File: src/rtl/lsu_pkg.sv
// Shared types for the load/store unit: FSM states, access-size encodings
// and the request legality check.
package lsu_pkg;

  typedef enum logic [2:0] {
    ST_IDLE   = 3'd0,
    ST_RD     = 3'd1,
    ST_RMW_RD = 3'd2,
    ST_WR     = 3'd3,
    ST_RESP   = 3'd4
  } lsu_state_t;

  localparam logic [1:0] SIZE_B = 2'b00;
  localparam logic [1:0] SIZE_H = 2'b01;
  localparam logic [1:0] SIZE_W = 2'b10;
  localparam logic [1:0] SIZE_X = 2'b11;

  // An illegal size, or an address not aligned to the access size, is an error.
  function automatic logic is_bad_req(input logic [1:0] size, input logic [1:0] offset);
    case (size)
      SIZE_B:  return 1'b0;
      SIZE_H:  return offset[0];
      SIZE_W:  return (offset != 2'b00);
      default: return 1'b1;
    endcase
  endfunction

endpackage

File: src/rtl/load_store_unit_if.sv
// Request/response channel between a requester (master) and the load/store unit (slave).
// Both channels are valid/ready: a transfer happens on the rising edge where valid
// and ready are both 1; the sender holds its payload stable while valid is 1.
interface load_store_unit_if;
  logic        req_valid;
  logic        req_ready;
  logic        req_write;
  logic [1:0]  req_size;
  logic        req_unsigned;
  logic [8:0]  req_addr;
  logic [31:0] req_wdata;
  logic        resp_valid;
  logic        resp_ready;
  logic [31:0] resp_data;
  logic        resp_err;

  modport master (
    output req_valid, req_write, req_size, req_unsigned, req_addr, req_wdata, resp_ready,
    input  req_ready, resp_valid, resp_data, resp_err
  );

  modport slave (
    input  req_valid, req_write, req_size, req_unsigned, req_addr, req_wdata, resp_ready,
    output req_ready, resp_valid, resp_data, resp_err
  );
endinterface

File: src/rtl/lsu_lane_align.sv
// Little-endian lane handling: extracts and extends a loaded lane, and merges
// store data into a previously read word.
module lsu_lane_align
  import lsu_pkg::*;
(
  input  logic [1:0]  i_size,
  input  logic        i_unsigned,
  input  logic [1:0]  i_offset,
  input  logic [31:0] i_word,
  input  logic [15:0] i_wdata,
  output logic [31:0] o_load_data,
  output logic [31:0] o_merged
);

  logic [7:0]  w_byte;
  logic [15:0] w_half;

  always_comb begin
    w_byte = 8'h00;
    case (i_offset)
      2'd0: w_byte = i_word[7:0];
      2'd1: w_byte = i_word[15:8];
      2'd2: w_byte = i_word[23:16];
      2'd3: w_byte = i_word[31:24];
      default: w_byte = 8'h00;
    endcase
    w_half = i_offset[1] ? i_word[31:16] : i_word[15:0];

    o_load_data = 32'h0;
    o_merged    = i_word;
    case (i_size)
      SIZE_B: begin
        o_load_data = {{24{w_byte[7] & ~i_unsigned}}, w_byte};
        case (i_offset)
          2'd0: o_merged[7:0]   = i_wdata[7:0];
          2'd1: o_merged[15:8]  = i_wdata[7:0];
          2'd2: o_merged[23:16] = i_wdata[7:0];
          2'd3: o_merged[31:24] = i_wdata[7:0];
          default: o_merged = i_word;
        endcase
      end
      SIZE_H: begin
        o_load_data = {{16{w_half[15] & ~i_unsigned}}, w_half};
        if (i_offset[1]) o_merged[31:16] = i_wdata;
        else             o_merged[15:0]  = i_wdata;
      end
      SIZE_W:  o_load_data = i_word;
      default: o_load_data = 32'h0;
    endcase
  end

endmodule

File: src/rtl/load_store_unit.sv
// Load/store unit: one outstanding request, aligned byte/half/word access to a
// 128-word data memory, sub-word stores done as read-modify-write.
module load_store_unit
  import lsu_pkg::*;
(
  input  logic               i_clk,
  input  logic               i_rst_n,
  load_store_unit_if.slave   req_if,
  output logic [6:0]         o_mem_address,
  output logic [31:0]        o_mem_write_data,
  output logic               o_mem_read,
  output logic               o_mem_write,
  input  logic [31:0]        i_mem_read_data,
  output lsu_state_t         o_dbg_state
);

  lsu_state_t  r_state;
  logic        r_req_ready;
  logic [8:0]  r_addr;
  logic [1:0]  r_size;
  logic        r_unsigned;
  logic        r_write;
  logic [31:0] r_mem_wdata;
  logic        r_mem_read;
  logic        r_mem_write;
  logic        r_resp_valid;
  logic [31:0] r_resp_data;
  logic        r_resp_err;

  logic        w_accept;
  logic [31:0] w_load_data;
  logic [31:0] w_merged;

  assign w_accept = req_if.req_valid && r_req_ready;

  lsu_lane_align u_lane_align (
    .i_size      (r_size),
    .i_unsigned  (r_unsigned),
    .i_offset    (r_addr[1:0]),
    .i_word      (i_mem_read_data),
    .i_wdata     (r_mem_wdata[15:0]),
    .o_load_data (w_load_data),
    .o_merged    (w_merged)
  );

  // r_mem_wdata doubles as the registered store data until the RMW merge replaces it.
  always_ff @(posedge i_clk or negedge i_rst_n) begin
    if (!i_rst_n) begin
      r_state      <= ST_IDLE;
      r_req_ready  <= 1'b1;
      r_addr       <= 9'h0;
      r_size       <= SIZE_B;
      r_unsigned   <= 1'b0;
      r_write      <= 1'b0;
      r_mem_wdata  <= 32'h0;
      r_mem_read   <= 1'b0;
      r_mem_write  <= 1'b0;
      r_resp_valid <= 1'b0;
      r_resp_data  <= 32'h0;
      r_resp_err   <= 1'b0;
    end else begin
      case (r_state)
        ST_IDLE: begin
          if (w_accept) begin
            r_req_ready <= 1'b0;
            r_addr      <= req_if.req_addr;
            r_size      <= req_if.req_size;
            r_unsigned  <= req_if.req_unsigned;
            r_write     <= req_if.req_write;
            r_mem_wdata <= req_if.req_wdata;
            if (is_bad_req(req_if.req_size, req_if.req_addr[1:0])) begin
              r_resp_valid <= 1'b1;
              r_resp_err   <= 1'b1;
              r_resp_data  <= 32'h0;
              r_state      <= ST_RESP;
            end else if (!req_if.req_write) begin
              r_mem_read <= 1'b1;
              r_state    <= ST_RD;
            end else if (req_if.req_size == SIZE_W) begin
              r_mem_write <= 1'b1;
              r_state     <= ST_WR;
            end else begin
              r_mem_read <= 1'b1;
              r_state    <= ST_RMW_RD;
            end
          end
        end
        ST_RD: begin
          r_mem_read   <= 1'b0;
          r_resp_valid <= 1'b1;
          r_resp_err   <= 1'b0;
          r_resp_data  <= r_write ? 32'h0 : w_load_data;
          r_state      <= ST_RESP;
        end
        ST_RMW_RD: begin
          r_mem_read  <= 1'b0;
          r_mem_write <= 1'b1;
          r_mem_wdata <= w_merged;
          r_state     <= ST_WR;
        end
        ST_WR: begin
          r_mem_write  <= 1'b0;
          r_resp_valid <= 1'b1;
          r_resp_err   <= 1'b0;
          r_resp_data  <= 32'h0;
          r_state      <= ST_RESP;
        end
        ST_RESP: begin
          if (req_if.resp_ready) begin
            r_resp_valid <= 1'b0;
            r_resp_err   <= 1'b0;
            r_resp_data  <= 32'h0;
            r_req_ready  <= 1'b1;
            r_state      <= ST_IDLE;
          end
        end
        default: begin
          r_mem_read   <= 1'b0;
          r_mem_write  <= 1'b0;
          r_resp_valid <= 1'b0;
          r_req_ready  <= 1'b1;
          r_state      <= ST_IDLE;
        end
      endcase
    end
  end

  assign req_if.req_ready  = r_req_ready;
  assign req_if.resp_valid = r_resp_valid;
  assign req_if.resp_data  = r_resp_data;
  assign req_if.resp_err   = r_resp_err;
  assign o_mem_address     = r_addr[8:2];
  assign o_mem_write_data  = r_mem_wdata;
  assign o_mem_read        = r_mem_read;
  assign o_mem_write       = r_mem_write;
  assign o_dbg_state       = r_state;

endmodule

File: src/flat_wrapper.sv
// flat-port wrapper written by rule: the top's interface ports become plain ports
module load_store_unit_flat import lsu_pkg::*;
  (i_clk, i_rst_n, o_mem_address, o_mem_write_data, o_mem_read, o_mem_write, i_mem_read_data, o_dbg_state, req_if_req_valid, req_if_req_write, req_if_req_size, req_if_req_unsigned, req_if_req_addr, req_if_req_wdata, req_if_resp_ready, req_if_req_ready, req_if_resp_valid, req_if_resp_data, req_if_resp_err);
  load_store_unit_if req_if_i ();
  input  logic i_clk;
  input  logic i_rst_n;
  output logic [6:0] o_mem_address;
  output logic [31:0] o_mem_write_data;
  output logic o_mem_read;
  output logic o_mem_write;
  input  logic [31:0] i_mem_read_data;
  output lsu_state_t o_dbg_state;
  input wire logic [$bits(req_if_i.req_valid)-1:0] req_if_req_valid;
  input wire logic [$bits(req_if_i.req_write)-1:0] req_if_req_write;
  input wire logic [$bits(req_if_i.req_size)-1:0] req_if_req_size;
  input wire logic [$bits(req_if_i.req_unsigned)-1:0] req_if_req_unsigned;
  input wire logic [$bits(req_if_i.req_addr)-1:0] req_if_req_addr;
  input wire logic [$bits(req_if_i.req_wdata)-1:0] req_if_req_wdata;
  input wire logic [$bits(req_if_i.resp_ready)-1:0] req_if_resp_ready;
  output wire logic [$bits(req_if_i.req_ready)-1:0] req_if_req_ready;
  output wire logic [$bits(req_if_i.resp_valid)-1:0] req_if_resp_valid;
  output wire logic [$bits(req_if_i.resp_data)-1:0] req_if_resp_data;
  output wire logic [$bits(req_if_i.resp_err)-1:0] req_if_resp_err;
  assign req_if_i.req_valid = req_if_req_valid;
  assign req_if_i.req_write = req_if_req_write;
  assign req_if_i.req_size = req_if_req_size;
  assign req_if_i.req_unsigned = req_if_req_unsigned;
  assign req_if_i.req_addr = req_if_req_addr;
  assign req_if_i.req_wdata = req_if_req_wdata;
  assign req_if_i.resp_ready = req_if_resp_ready;
  assign req_if_req_ready = req_if_i.req_ready;
  assign req_if_resp_valid = req_if_i.resp_valid;
  assign req_if_resp_data = req_if_i.resp_data;
  assign req_if_resp_err = req_if_i.resp_err;
  load_store_unit u_core (.i_clk(i_clk), .i_rst_n(i_rst_n), .req_if(req_if_i), .o_mem_address(o_mem_address), .o_mem_write_data(o_mem_write_data), .o_mem_read(o_mem_read), .o_mem_write(o_mem_write), .i_mem_read_data(i_mem_read_data), .o_dbg_state(o_dbg_state));
endmodule
File: config.mk
export PLATFORM = ihp-sg13g2
export DESIGN_NAME = load_store_unit_flat
export DESIGN_NICKNAME = d
export VERILOG_FILES = /design/src/rtl/lsu_pkg.sv /design/src/rtl/load_store_unit_if.sv /design/src/rtl/lsu_lane_align.sv /design/src/rtl/load_store_unit.sv /design/src/flat_wrapper.sv
export SDC_FILE = /design/constraint.sdc
export NUM_CORES = 1
export LEC_CHECK = 0
export BUFFER_PORTS_ARGS = -buffer_cell sg13g2_buf_2
export CORE_MARGIN = 24
export CORE_UTILIZATION = 42
export CTS_CLUSTER_SIZE = 6
export DETAILED_ROUTE_END_ITERATION = 7
export HOLD_SLACK_MARGIN = 0.05
export PLACE_DENSITY = 0.71
export RECOVER_POWER = 25
export SYNTH_ARGS = -nofsm -noshare
export SYNTH_HDL_FRONTEND = slang
export SYNTH_SLANG_ARGS = --single-unit
File: constraint.sdc
create_clock -name i_clk -period 1.1 [get_ports i_clk]
set_input_delay 0.055 -clock i_clk [delete_from_list [all_inputs] [get_ports i_clk]]
set_output_delay 0.055 -clock i_clk [all_outputs]
set_load 0.05 [all_outputs]
==> flow_summary.toml, run 1 <==
[timing]
hold_viol = 0
timing.final.crit_share = 1.03
fin_crit_ns = 1.13
clock_skew_ns = 0.00971
fmax_mhz = 885
drv_fanout = 1
worstMarginPinSlew_ns = 0.255
slew_viol_final = 0
setup_viol = 1
rsz0062_at_grt = "yes"
slew_headroom = 0.898
hold_ws_ns = 0.0787
setup_ws_ns = -0.0297

[synthesis]
syn_inst = 550
yosysTopAreaCellShare = 0.453
ys_seq_elements = 85
seq_area_frac_synth = 0.453
syn_area_um2 = 9200
synth_area_per_cell_um2 = 16.7
ys_top_cells_by_area = "dfrbpq_1 (45%), mux2_1 (9.3%), nand3_1 (5.6%)"
synthesis.nets = 631
synth.most_common_cell = "dfrbpq_1"
ys_warn_count = 1
synth_cell_types = 33
yosys-top-cells-count = "dfrbpq_1 (85), nand3_1 (57), o21ai_1 (48)"
synth_top_cell_by_area = "dfrbpq_1"
ys.flop_type = "dfrbpq_1"

[worst_setup_path]
criticalPathCategory = "flop to flop"
cp-end-kind = "flop"
r2r_cells = 6
arrival_ns = 1.30
cp-start-kind = "flop"
critPathMaxFanout = 8
crit_required_ns = 1.27
r2r_start = "u_core.o_dbg_state[0]$_DFFE_PN0P_"
r2r_end = "u_core.o_mem_write_data[4]$_DFFE_PN0P_"
rrSetupSlack_ns = -0.03

[drt]
dr.pass1.iters = 5
wl_um = 29300
drcViolationCount = 0
avgViaCountPerCell = 6.72
via_count = 5891
wire_per_inst_um = 33.5
drt_iter0_markers = 621
ant_nets = 0

[job]
maxCapViolations = 0

[hold_path]
hold_path_startpoint = "req_if_req_wdata[6]"
whs_endpoint = "u_core.o_mem_write_data[6]$_DFFE_PN0P_"
min_path_type = "primary input to flop"
min_path_cells = 3

[cells_and_area]
final_cells = 877
syn2layout_area_growth_pct = 45.8
drive_above_1_share = 0.288
fillCellCount = 1021
fin_nets = 949
num_antenna_cells = 0

[pwr]
pwr_density_cell_nw_per_um2 = 1260
clkPwrFrac = 0.191
power_leakage_nw = 617
p_seq_frac = 0.372
switchingPower_w = 0.00595
combPwrFrac = 0.437
switching_share = 0.353
p_int_w = 0.0109
peakVddDrop_v = 0.0161

[cts]
ctsRootBufferMaster = "buf_8"
clk_latency_ns = 0.30
numClockSinks = 85
clockBufferDepth = 2
cts_tree = "done"
h-tree-depth = 4
path_clk_slew_ns = 0.03
cts_buffers = 17

[die]
die_w_um = 196
dieArea_um2 = 38400
num_io_pins = 160
rows = 38
tapCellCount = 0
dieHeight_um = 196
start_util = 0.433
core_um2 = 21200

[global_route]
track_usage = 0.0985
globalRoute.totalOverflow = 0
grt_pass1_wl_um = 42900
grt_max_degree = 17
antenna_found_initial = 0
first_global_vias = 5622

[placed_design]
hpwl_um = 22000
portBuffers = 159
routabilityCongestion = 0.579
dpl.cell_count = 755

[status]
violations = "fanout limit, setup timing"
status = "finished, violations left"
## area by class of cell
| type | count | area, um2 | share of cell area |
|---|---|---|---|
| timing repair buffer | 362 | 4000 | 0.298 |
| multi-input combinational | 381 | 4310 | 0.321 |
| inverter | 21 | 118 | 0.00879 |
| sequential | 85 | 4180 | 0.311 |
| clock inverter | 11 | 59.9 | 0.00446 |
| clock buffer | 17 | 749 | 0.0559 |
## power groups by stage
stage | clock network, W | registers (W) | logic (W)
after floorplan | 0 | 0.00735 | 0.00335
after global placement | 0 | 0.00621 | 0.00636
after detailed placement | 0 | 0.00625 | 0.00646
after CTS | 0.00327 | 0.00623 | 0.00671
after global routing | 0.00339 | 0.00636 | 0.00781
final | 0.00323 | 0.00627 | 0.00736
## layer usage
metal	vias up	GRT usage	wire, um
Metal5	-	0	15
Metal4	4	0.00697	2280
Metal3	345	0.145	12300
Metal2	2819	0.255	14700
Metal1	2723	-	-
## worst max-delay path by stage
stage / to / startpoint / slack [ns]
2_1_floorplan: u_core.o_mem_write_data[2]$_DFFE_PN0P_ / u_core.o_dbg_state[0]$_DFFE_PN0P_ / -0.05
3_3_place_gp: u_core.req_if.resp_err$_DFFE_PN0P_ / req_if_req_addr[0] / 0.006
3_5_place_dp: u_core.o_mem_write_data[27]$_DFFE_PN0P_ / u_core.o_dbg_state[1]$_DFFE_PN0P_ / -0.007
4_1_cts: u_core.o_mem_write_data[12]$_DFFE_PN0P_ / u_core.r_addr[1]$_DFFE_PN0P_ / -0.01
5_1_grt: u_core.req_if.resp_data[17]$_DFFE_PN0P_ / u_core.o_dbg_state[2]$_DFFE_PN0P_ / -0.10
6_report: u_core.o_mem_write_data[4]$_DFFE_PN0P_ / u_core.o_dbg_state[0]$_DFFE_PN0P_ / -0.03
## logic make-up (layout without fill, tap and decap cells)
| logic type | Yosys count | count (layout) | share of synthesized area |
|---|---|---|---|
| AOI/OAI and AO/OA | 165 | 165 | 0.191 |
| buffers and inverters | 84 | 411 | 0.0854 |
| DFF | 85 | 85 | 0.453 |
| muxes | 48 | 48 | 0.0968 |
| and+or+nand+nor | 168 | 168 | 0.175 |
## cells in the final DEF (no fill, tap or decap), drive strengths merged
cell,n
dfrbpq,85
or2,7
nor2,24
or4,1
dlygate4sd3,67
a21oi,43
and2,9
a21o,18
buf,312
mux2,47
a221oi,22
nand3b,10
nor2b,9
o21ai,48
nand3,57
nand2,12
and3,2
mux4,1
nand4,2
nor4,2
nand2b,14
and4,8
inv,32
a22oi,34
nor3,11
## state kept, by name, summed over array words and instances (netlist names), 2 cells and up
signal                   cells
u_core.o_mem_write_data     32
u_core.req_if.resp_data     32
u_core.r_addr                9
u_core.o_dbg_state           3
u_core.r_size                2
## per-stage QoR
stage	total power (W)	cell area [um2]	util	TNS, ns	setup slack [ns]
after floorplan	0.0107	9220	-	-0.339	-0.0518
after global placement	0.0126	11000	0.520	0	0.00575
after detailed placement	0.0127	11000	0.520	-0.0152	-0.00654
after CTS	0.0162	13000	0.610	-0.0172	-0.00952
after global routing	0.0175	13400	0.632	-0.703	-0.105
final	0.0169	13400	0.632	-0.0297	-0.0297
## worst max-delay path: stages (launching register included)
cell,delay (ns)
dfrbpq_2,0.22
or2_1,0.13
nor2_2,0.15
buf_8,0.13
buf_1,0.09
mux2_1,0.17
mux2_1,0.11
## repair_timing
| action | in CTS | in global routing |
|---|---|---|
| gates resized for setup | 6 | 63 |
| setup buffers | 3 | 25 |
| hold endpoints to repair | 65 | 1 |
| hold buffers | 66 | 1 |
| setup endpoints to repair | 23 | 65 |
| pin swaps | 3 | 26 |
(Power assumes the default switching activity.)
==> inputs of run 2 (changes only) <==
CORE_UTILIZATION = 45   (was 42)
PLACE_DENSITY = 0.75   (was 0.71)
==> run 2 against run 1 <==
Compared with the run above:
- the flow still finishes with violations (fanout limit, setup timing)
- design area grew 2.7%
- largest power group unchanged
- clock power is essentially flat
- hold slack lost 0.032 ns
- non-clock buffer count grew 22
- routed wire length grew 5.1%
- via count grew 2.2%
- highest routed layer unchanged
- utilization grew 6.0 points
- critical path type unchanged
- largest cell class is now non-clock buffers
- worst setup slack lost 0.047 ns
- die area shrank 5.1%
- cell count grew 2.5%
- sequential power shrank 0.6%
==> flow_summary.toml, run 2 (same netlist as run 1, synthesis figures left out) <==
[timing]
timing.final.crit_share = 1.07
slew_viol_final = 0
worstMarginPinSlew_ns = 0.252
hold_ws_ns = 0.0465
clock_skew_ns = 0.0101
rsz0062_at_grt = "yes"
slew_headroom = 0.899
drv_fanout = 1
fin_setup_tns_ns = -0.140
setup_ws_ns = -0.0767
fin_crit_ns = 1.18
fmax_mhz = 850
setup_viol = 7
hold_viol = 0

[drt]
drcViolationCount = 0
avgViaCountPerCell = 6.70
via_count = 6019
dr.pass1.iters = 5
drt_iter0_markers = 667
ant_nets = 0
wire_per_inst_um = 34.3
wl_um = 30800

[worst_setup_path]
max_stage_delay_ns = 0.21
r2r_start = "u_core.r_addr[1]$_DFFE_PN0P_"
critPathMaxFanout = 8
critPathTopFamily = "buffers and inverters"
rrSetupSlack_ns = -0.08
critPathSlowestCell = "dfrbpq_2"
cp-start-kind = "flop"
path_buf_inv = 3
r2r_cells = 7
cp-end-kind = "flop"
cp_cell_sequence = "buf_8, or2_1, buf_4, nor4_2, buf_2, a22oi_1, nand3_1"
r2r_end = "u_core.req_if.resp_data[0]$_DFFE_PN0P_"
arrival_ns = 1.32
critPathLaunch = "u_core.r_addr[1]$_DFFE_PN0P_"
criticalPathCategory = "flop to flop"
crit_required_ns = 1.24

[cells_and_area]
fin_nets = 971
syn2layout_area_growth_pct = 49.8
drive_above_1_share = 0.296
num_antenna_cells = 0
fin_util = 0.691
multi_input_area_um2 = 4310
final_common_cell = "buf_2"
fillCellCount = 863
final_cell_mix = "buf_2 (178), buf_1 (95), dfrbpq_1 (79), dlygate4sd3_1 (74), nand3_1 (57)"
seq_area_um2 = 4170

[die]
die_w_um = 191
rows = 37
num_io_pins = 160
core_um2 = 19900
start_util = 0.461
dieArea_um2 = 36500
dieHeight_um = 191
tapCellCount = 0

[hold_path]
hold_path_startpoint = "req_if_req_wdata[30]"
min_path_cells = 4
whs_endpoint = "u_core.o_mem_write_data[30]$_DFFE_PN0P_"
min_path_type = "primary input to flop"

[placed_design]
portBuffers = 159
hpwl_um = 21800
routabilityCongestion = 0.589

[cts]
clockBufferDepth = 2
clk_latency_ns = 0.30
numClockSinks = 85
cts_buffers = 17
cts_tree = "done"
path_clk_slew_ns = 0.03
h-tree-depth = 4
ctsRootBufferMaster = "buf_8"

[global_route]
grt_pass1_wl_um = 43600
antenna_found_initial = 0
grt_max_degree = 17
globalRoute.totalOverflow = 0
first_global_vias = 5762
track_usage = 0.107

[status]
violations = "fanout limit, setup timing"
status = "finished, violations left"

[pwr]
pwr_density_cell_nw_per_um2 = 1250
peakVddDrop_v = 0.0242
power_leakage_nw = 528

[job]
maxCapViolations = 0
-- run 2: cell types whose count changed in the layout (fill, tap and decap cells not counted), sizes merged --
| cell | delta |
|---|---|
| buf | +15 |
| dlygate4sd3 | +7 |
-- run 2: per-layer routing --
metal   wire, um  GRT usage  share of wire
Metal2     15300      0.281           0.50
Metal3     11900      0.150           0.39
Metal4      3420     0.0147           0.11
Metal5       146          0         0.0047
-- run 2: report_power, final --
| group | internal [W] | switching (W) |
|---|---|---|
| combinational | 0.00325 | 0.00445 |
| sequential | 0.00567 | 0.000557 |
| clock | 0.00221 | 0.00105 |
-- run 2: how the worst max path moves through the flow --
stage | slack, ns | to | depth (start not counted)
3_5_place_dp | -0.06 | u_core.o_mem_write_data[23]$_DFFE_PN0P_ | 6
4_1_cts | -0.02 | u_core.o_mem_write_data[16]$_DFFE_PN0P_ | 7
2_1_floorplan | -0.05 | u_core.o_mem_write_data[2]$_DFFE_PN0P_ | 7
3_3_place_gp | -0.02 | u_core.o_mem_write_data[23]$_DFFE_PN0P_ | 6
6_report | -0.08 | u_core.req_if.resp_data[0]$_DFFE_PN0P_ | 7
5_1_grt | -0.14 | u_core.req_if.resp_data[0]$_DFFE_PN0P_ | 6
-- run 2: metrics by stage --
step | worst slack, ns | cell area, um2 | power, W | std cells
2_1_floorplan | -0.0518 | 9220 | 0.0107 | 550
3_3_place_gp | -0.0154 | 11100 | 0.0126 | 753
3_5_place_dp | -0.0565 | 11100 | 0.0128 | 753
4_1_cts | -0.0195 | 13300 | 0.0165 | 870
5_1_grt | -0.143 | 13800 | 0.0179 | 899
6_report | -0.0767 | 13800 | 0.0172 | 899
-- run 2: what timing repair did --
| item | 4_1_cts | 5_1_grt |
|---|---|---|
| pin swaps | 7 | 39 |
| hold buffers | 74 | 0 |
| gates cloned | 0 | 0 |
| setup endpoints to repair | 43 | 74 |
| hold endpoints to repair | 73 | 0 |
| gates resized for setup | 11 | 51 |
| setup buffers | 17 | 34 |
-- run 2: cell type report --
| class | count | share of cell area |
|---|---|---|
| Clock inverter | 11 | 0.00434 |
| Inverter | 21 | 0.00843 |
| Clock buffer | 17 | 0.0544 |
| Multi-Input combinational cell | 381 | 0.313 |
| Sequential cell | 85 | 0.303 |
| Timing Repair Buffer | 384 | 0.317 |
-- run 2: worst reg2reg max path, stage delays in order, from the launching register on --
cell      delay, ns
dfrbpq_2       0.21
buf_8          0.09
or2_1          0.12
buf_4          0.14
nor4_2         0.05
buf_2          0.12
a22oi_1        0.13
nand3_1        0.16
==> inputs of run 3 (changes only) <==
ABC_AREA = 1   (was default)
PLACE_DENSITY = 0.76   (was 0.75)
==> run 3 against run 2 <==
Compared with the run above:
- the run still ends with fanout limit, setup timing unresolved
- register-to-register slack improved by 0.05 ns
- clock-buffer cell count did not move
- largest power group unchanged
- utilization rose by 2.5 points
- critical endpoint is now u_core.o_mem_write_data[4]$_DFFE_PN0P_
- critical path depth rose by 1
- global-route usage fell by 1.2 points
- total power rose by 18%
- via count fell by 5.5%
- synthesized cell count rose by 27%
- combinational power rose by 32%
- worst setup slack improved by 0.045 ns
- maximum frequency rose by 4.0%
==> flow_summary.toml, run 3 <==
[worst_setup_path]
critPathLaunch = "u_core.o_dbg_state[2]$_DFFE_PN0P_"
crit_required_ns = 1.27
r2r_end = "u_core.o_mem_write_data[4]$_DFFE_PN0P_"
critPathMaxFanout = 8
r2r_start = "u_core.o_dbg_state[2]$_DFFE_PN0P_"
criticalPathCategory = "flop to flop"
cp-end-kind = "flop"
arrival_ns = 1.31
cp-start-kind = "flop"
rrSetupSlack_ns = -0.03
r2r_cells = 8

[global_route]
track_usage = 0.0955
grt_pass1_wl_um = 38400
globalRoute.totalOverflow = 0
antenna_found_initial = 0
first_global_vias = 5411
grt_max_degree = 17

[cts]
numClockSinks = 85
cts_tree = "done"
ctsRootBufferMaster = "buf_8"
path_clk_slew_ns = 0.03
h-tree-depth = 4
clk_latency_ns = 0.30
clockBufferDepth = 2
cts_buffers = 17

[drt]
drcViolationCount = 0
wire_per_inst_um = 26.8
dr_wl_metal3_um = 11600
drt_iter0_markers = 385
wl_um = 27400
via_count = 5688
dr.pass1.iters = 4
avgViaCountPerCell = 5.56
wl_metal2_um = 14300
ant_nets = 0
wl_metal4_um = 1580

[status]
violations = "fanout limit, setup timing"
status = "finished, violations left"

[cells_and_area]
fin_nets = 1095
fin_util = 0.716
drive_above_1_share = 0.357
fillCellCount = 878
num_antenna_cells = 0
final_cell_mix = "buf_2 (180), nand2_1 (172), inv_1 (78), dfrbpq_1 (78), nor2_1 (72)"
final_common_cell = "buf_2"
syn2layout_area_growth_pct = 52.7

[synthesis]
ys_seq_elements = 85
syn_area_um2 = 9000
ys.flop_type = "dfrbpq_1"
yosysTopAreaCellShare = 0.463
synthesis.nets = 781
synth_cell_types = 23
ys_top_cells_by_area = "dfrbpq_1 (46%), nand2_1 (19%), nor2_1 (7.7%)"
synth.most_common_cell = "nand2_1"
seq_area_frac_synth = 0.463
synth_top_cell_by_area = "dfrbpq_1"
ys_warn_count = 1
synth_area_per_cell_um2 = 12.9
syn_inst = 700
yosys-top-cells-count = "nand2_1 (233), nor2_1 (95), dfrbpq_1 (85)"

[timing]
slew_headroom = 0.903
drv_fanout = 1
clock_skew_ns = 0.00600
timing.final.crit_share = 1.03
fmax_mhz = 884
fin_crit_ns = 1.13
worstMarginPinSlew_ns = 0.243
hold_viol = 0
setup_viol = 9
hold_ws_ns = 0.0598
rsz0062_at_grt = "yes"
slew_viol_final = 0
setup_ws_ns = -0.0312

[pwr]
power_leakage_nw = 469
combPwrFrac = 0.504
switchingPower_w = 0.00773
clkPwrFrac = 0.161
p_int_w = 0.0125
switching_share = 0.383
p_seq_frac = 0.335
peakVddDrop_v = 0.0307
pwr_density_cell_nw_per_um2 = 1470

[die]
dieHeight_um = 189
num_io_pins = 160
rows = 36
dieArea_um2 = 35900
die_w_um = 189
start_util = 0.469
tapCellCount = 0
core_um2 = 19200

[placed_design]
routabilityCongestion = 0.573
portBuffers = 159
hpwl_um = 20000

[hold_path]
whs_endpoint = "u_core.o_mem_write_data[31]$_DFFE_PN0P_"
hold_path_startpoint = "req_if_req_wdata[31]"
min_path_cells = 4
min_path_type = "primary input to flop"

[job]
maxCapViolations = 0
[run 3: cell types whose count changed after synthesis, moves of 22 or more]
| cell | before | now |
|---|---|---|
| nor2_1 | 20 | 95 |
| nand3_1 | 57 | 11 |
| a221oi_1 | 22 | 0 |
| inv_1 | 20 | 73 |
| mux2_1 | 47 | 7 |
| nand2_1 | 12 | 233 |
[run 3: how the worst max path moves through the flow]
stage,slack (ns),to
floorplan,-0.01,u_core.o_mem_write_data[0]$_DFFE_PN0P_
global placement,-0.01,u_core.req_if.resp_data[1]$_DFFE_PN0P_
detailed placement,-0.03,u_core.req_if.resp_data[14]$_DFFE_PN0P_
CTS,-0.003,u_core.o_mem_write_data[1]$_DFFE_PN0P_
global route,-0.11,u_core.o_mem_write_data[1]$_DFFE_PN0P_
finish,-0.03,u_core.o_mem_write_data[4]$_DFFE_PN0P_
[run 3: per-layer routing]
layer,up-vias,GRT usage,share of wire
Metal1,2895,-,-
Metal2,2580,0.242,0.52
Metal3,211,0.148,0.42
Metal4,2,0.00333,0.058
Metal5,-,0,0.00015
[run 3: metrics by stage]
step                total power, W  setup WS (ns)  cell area (um2)  TNS (ns)  std cells
finish                      0.0202        -0.0312            13700    -0.162       1023
global route                0.0212         -0.106            13700     -3.62       1023
CTS                         0.0181       -0.00275            12700  -0.00275        992
detailed placement          0.0146        -0.0321            11000   -0.0691        913
global placement            0.0145        -0.0106            11000   -0.0261        913
floorplan                   0.0119        -0.0149             9030    -0.162        700
[run 3: area by class of cell]
class	instances	area, um2	area share
Clock buffer	17	749	0.0545
Clock inverter	11	59.9	0.00436
Multi-Input combinational cell	499	4490	0.327
Sequential cell	85	4180	0.304
Inverter	76	445	0.0323
Timing Repair Buffer	335	3830	0.278
[run 3: kinds of logic (layout without fill, tap and decap cells)]
kind of cell,count (synthesis),count (layout),share of synthesized area
AOI/OAI and AO/OA,101,101,0.107
buffers and inverters,116,439,0.0849
DFF,85,85,0.463
muxes,7,7,0.0141
and+or+nand+nor,391,391,0.331
[run 3: what timing repair did]
item / 4_1_cts / 5_1_grt
endpoints found under the setup margin: 17 / 71
cloned: 0 / 0
endpoints found under the hold margin: 49 / 0
resized for setup: 6 / 161
setup buffers: 3 / 31
pin swaps: 2 / 42
hold buffers: 48 / 0
[run 3: power groups by stage]
stage / Sequential [W] / Clock (W) / Combinational [W]
finish: 0.00677 / 0.00325 / 0.0102
global route: 0.00687 / 0.00340 / 0.0109
CTS: 0.00669 / 0.00328 / 0.00812
detailed placement: 0.00671 / 0 / 0.00789
global placement: 0.00669 / 0 / 0.00782
floorplan: 0.00821 / 0 / 0.00365
[run 3: critical path: stages, from the launching register on]
cell and delay, ns:
dfrbpq_2 0.21, nor2_2 0.09, nand2_2 0.09, buf_4 0.11, buf_2 0.11, buf_2 0.09
o21ai_1 0.15, nor3_2 0.08, nor2_1 0.06
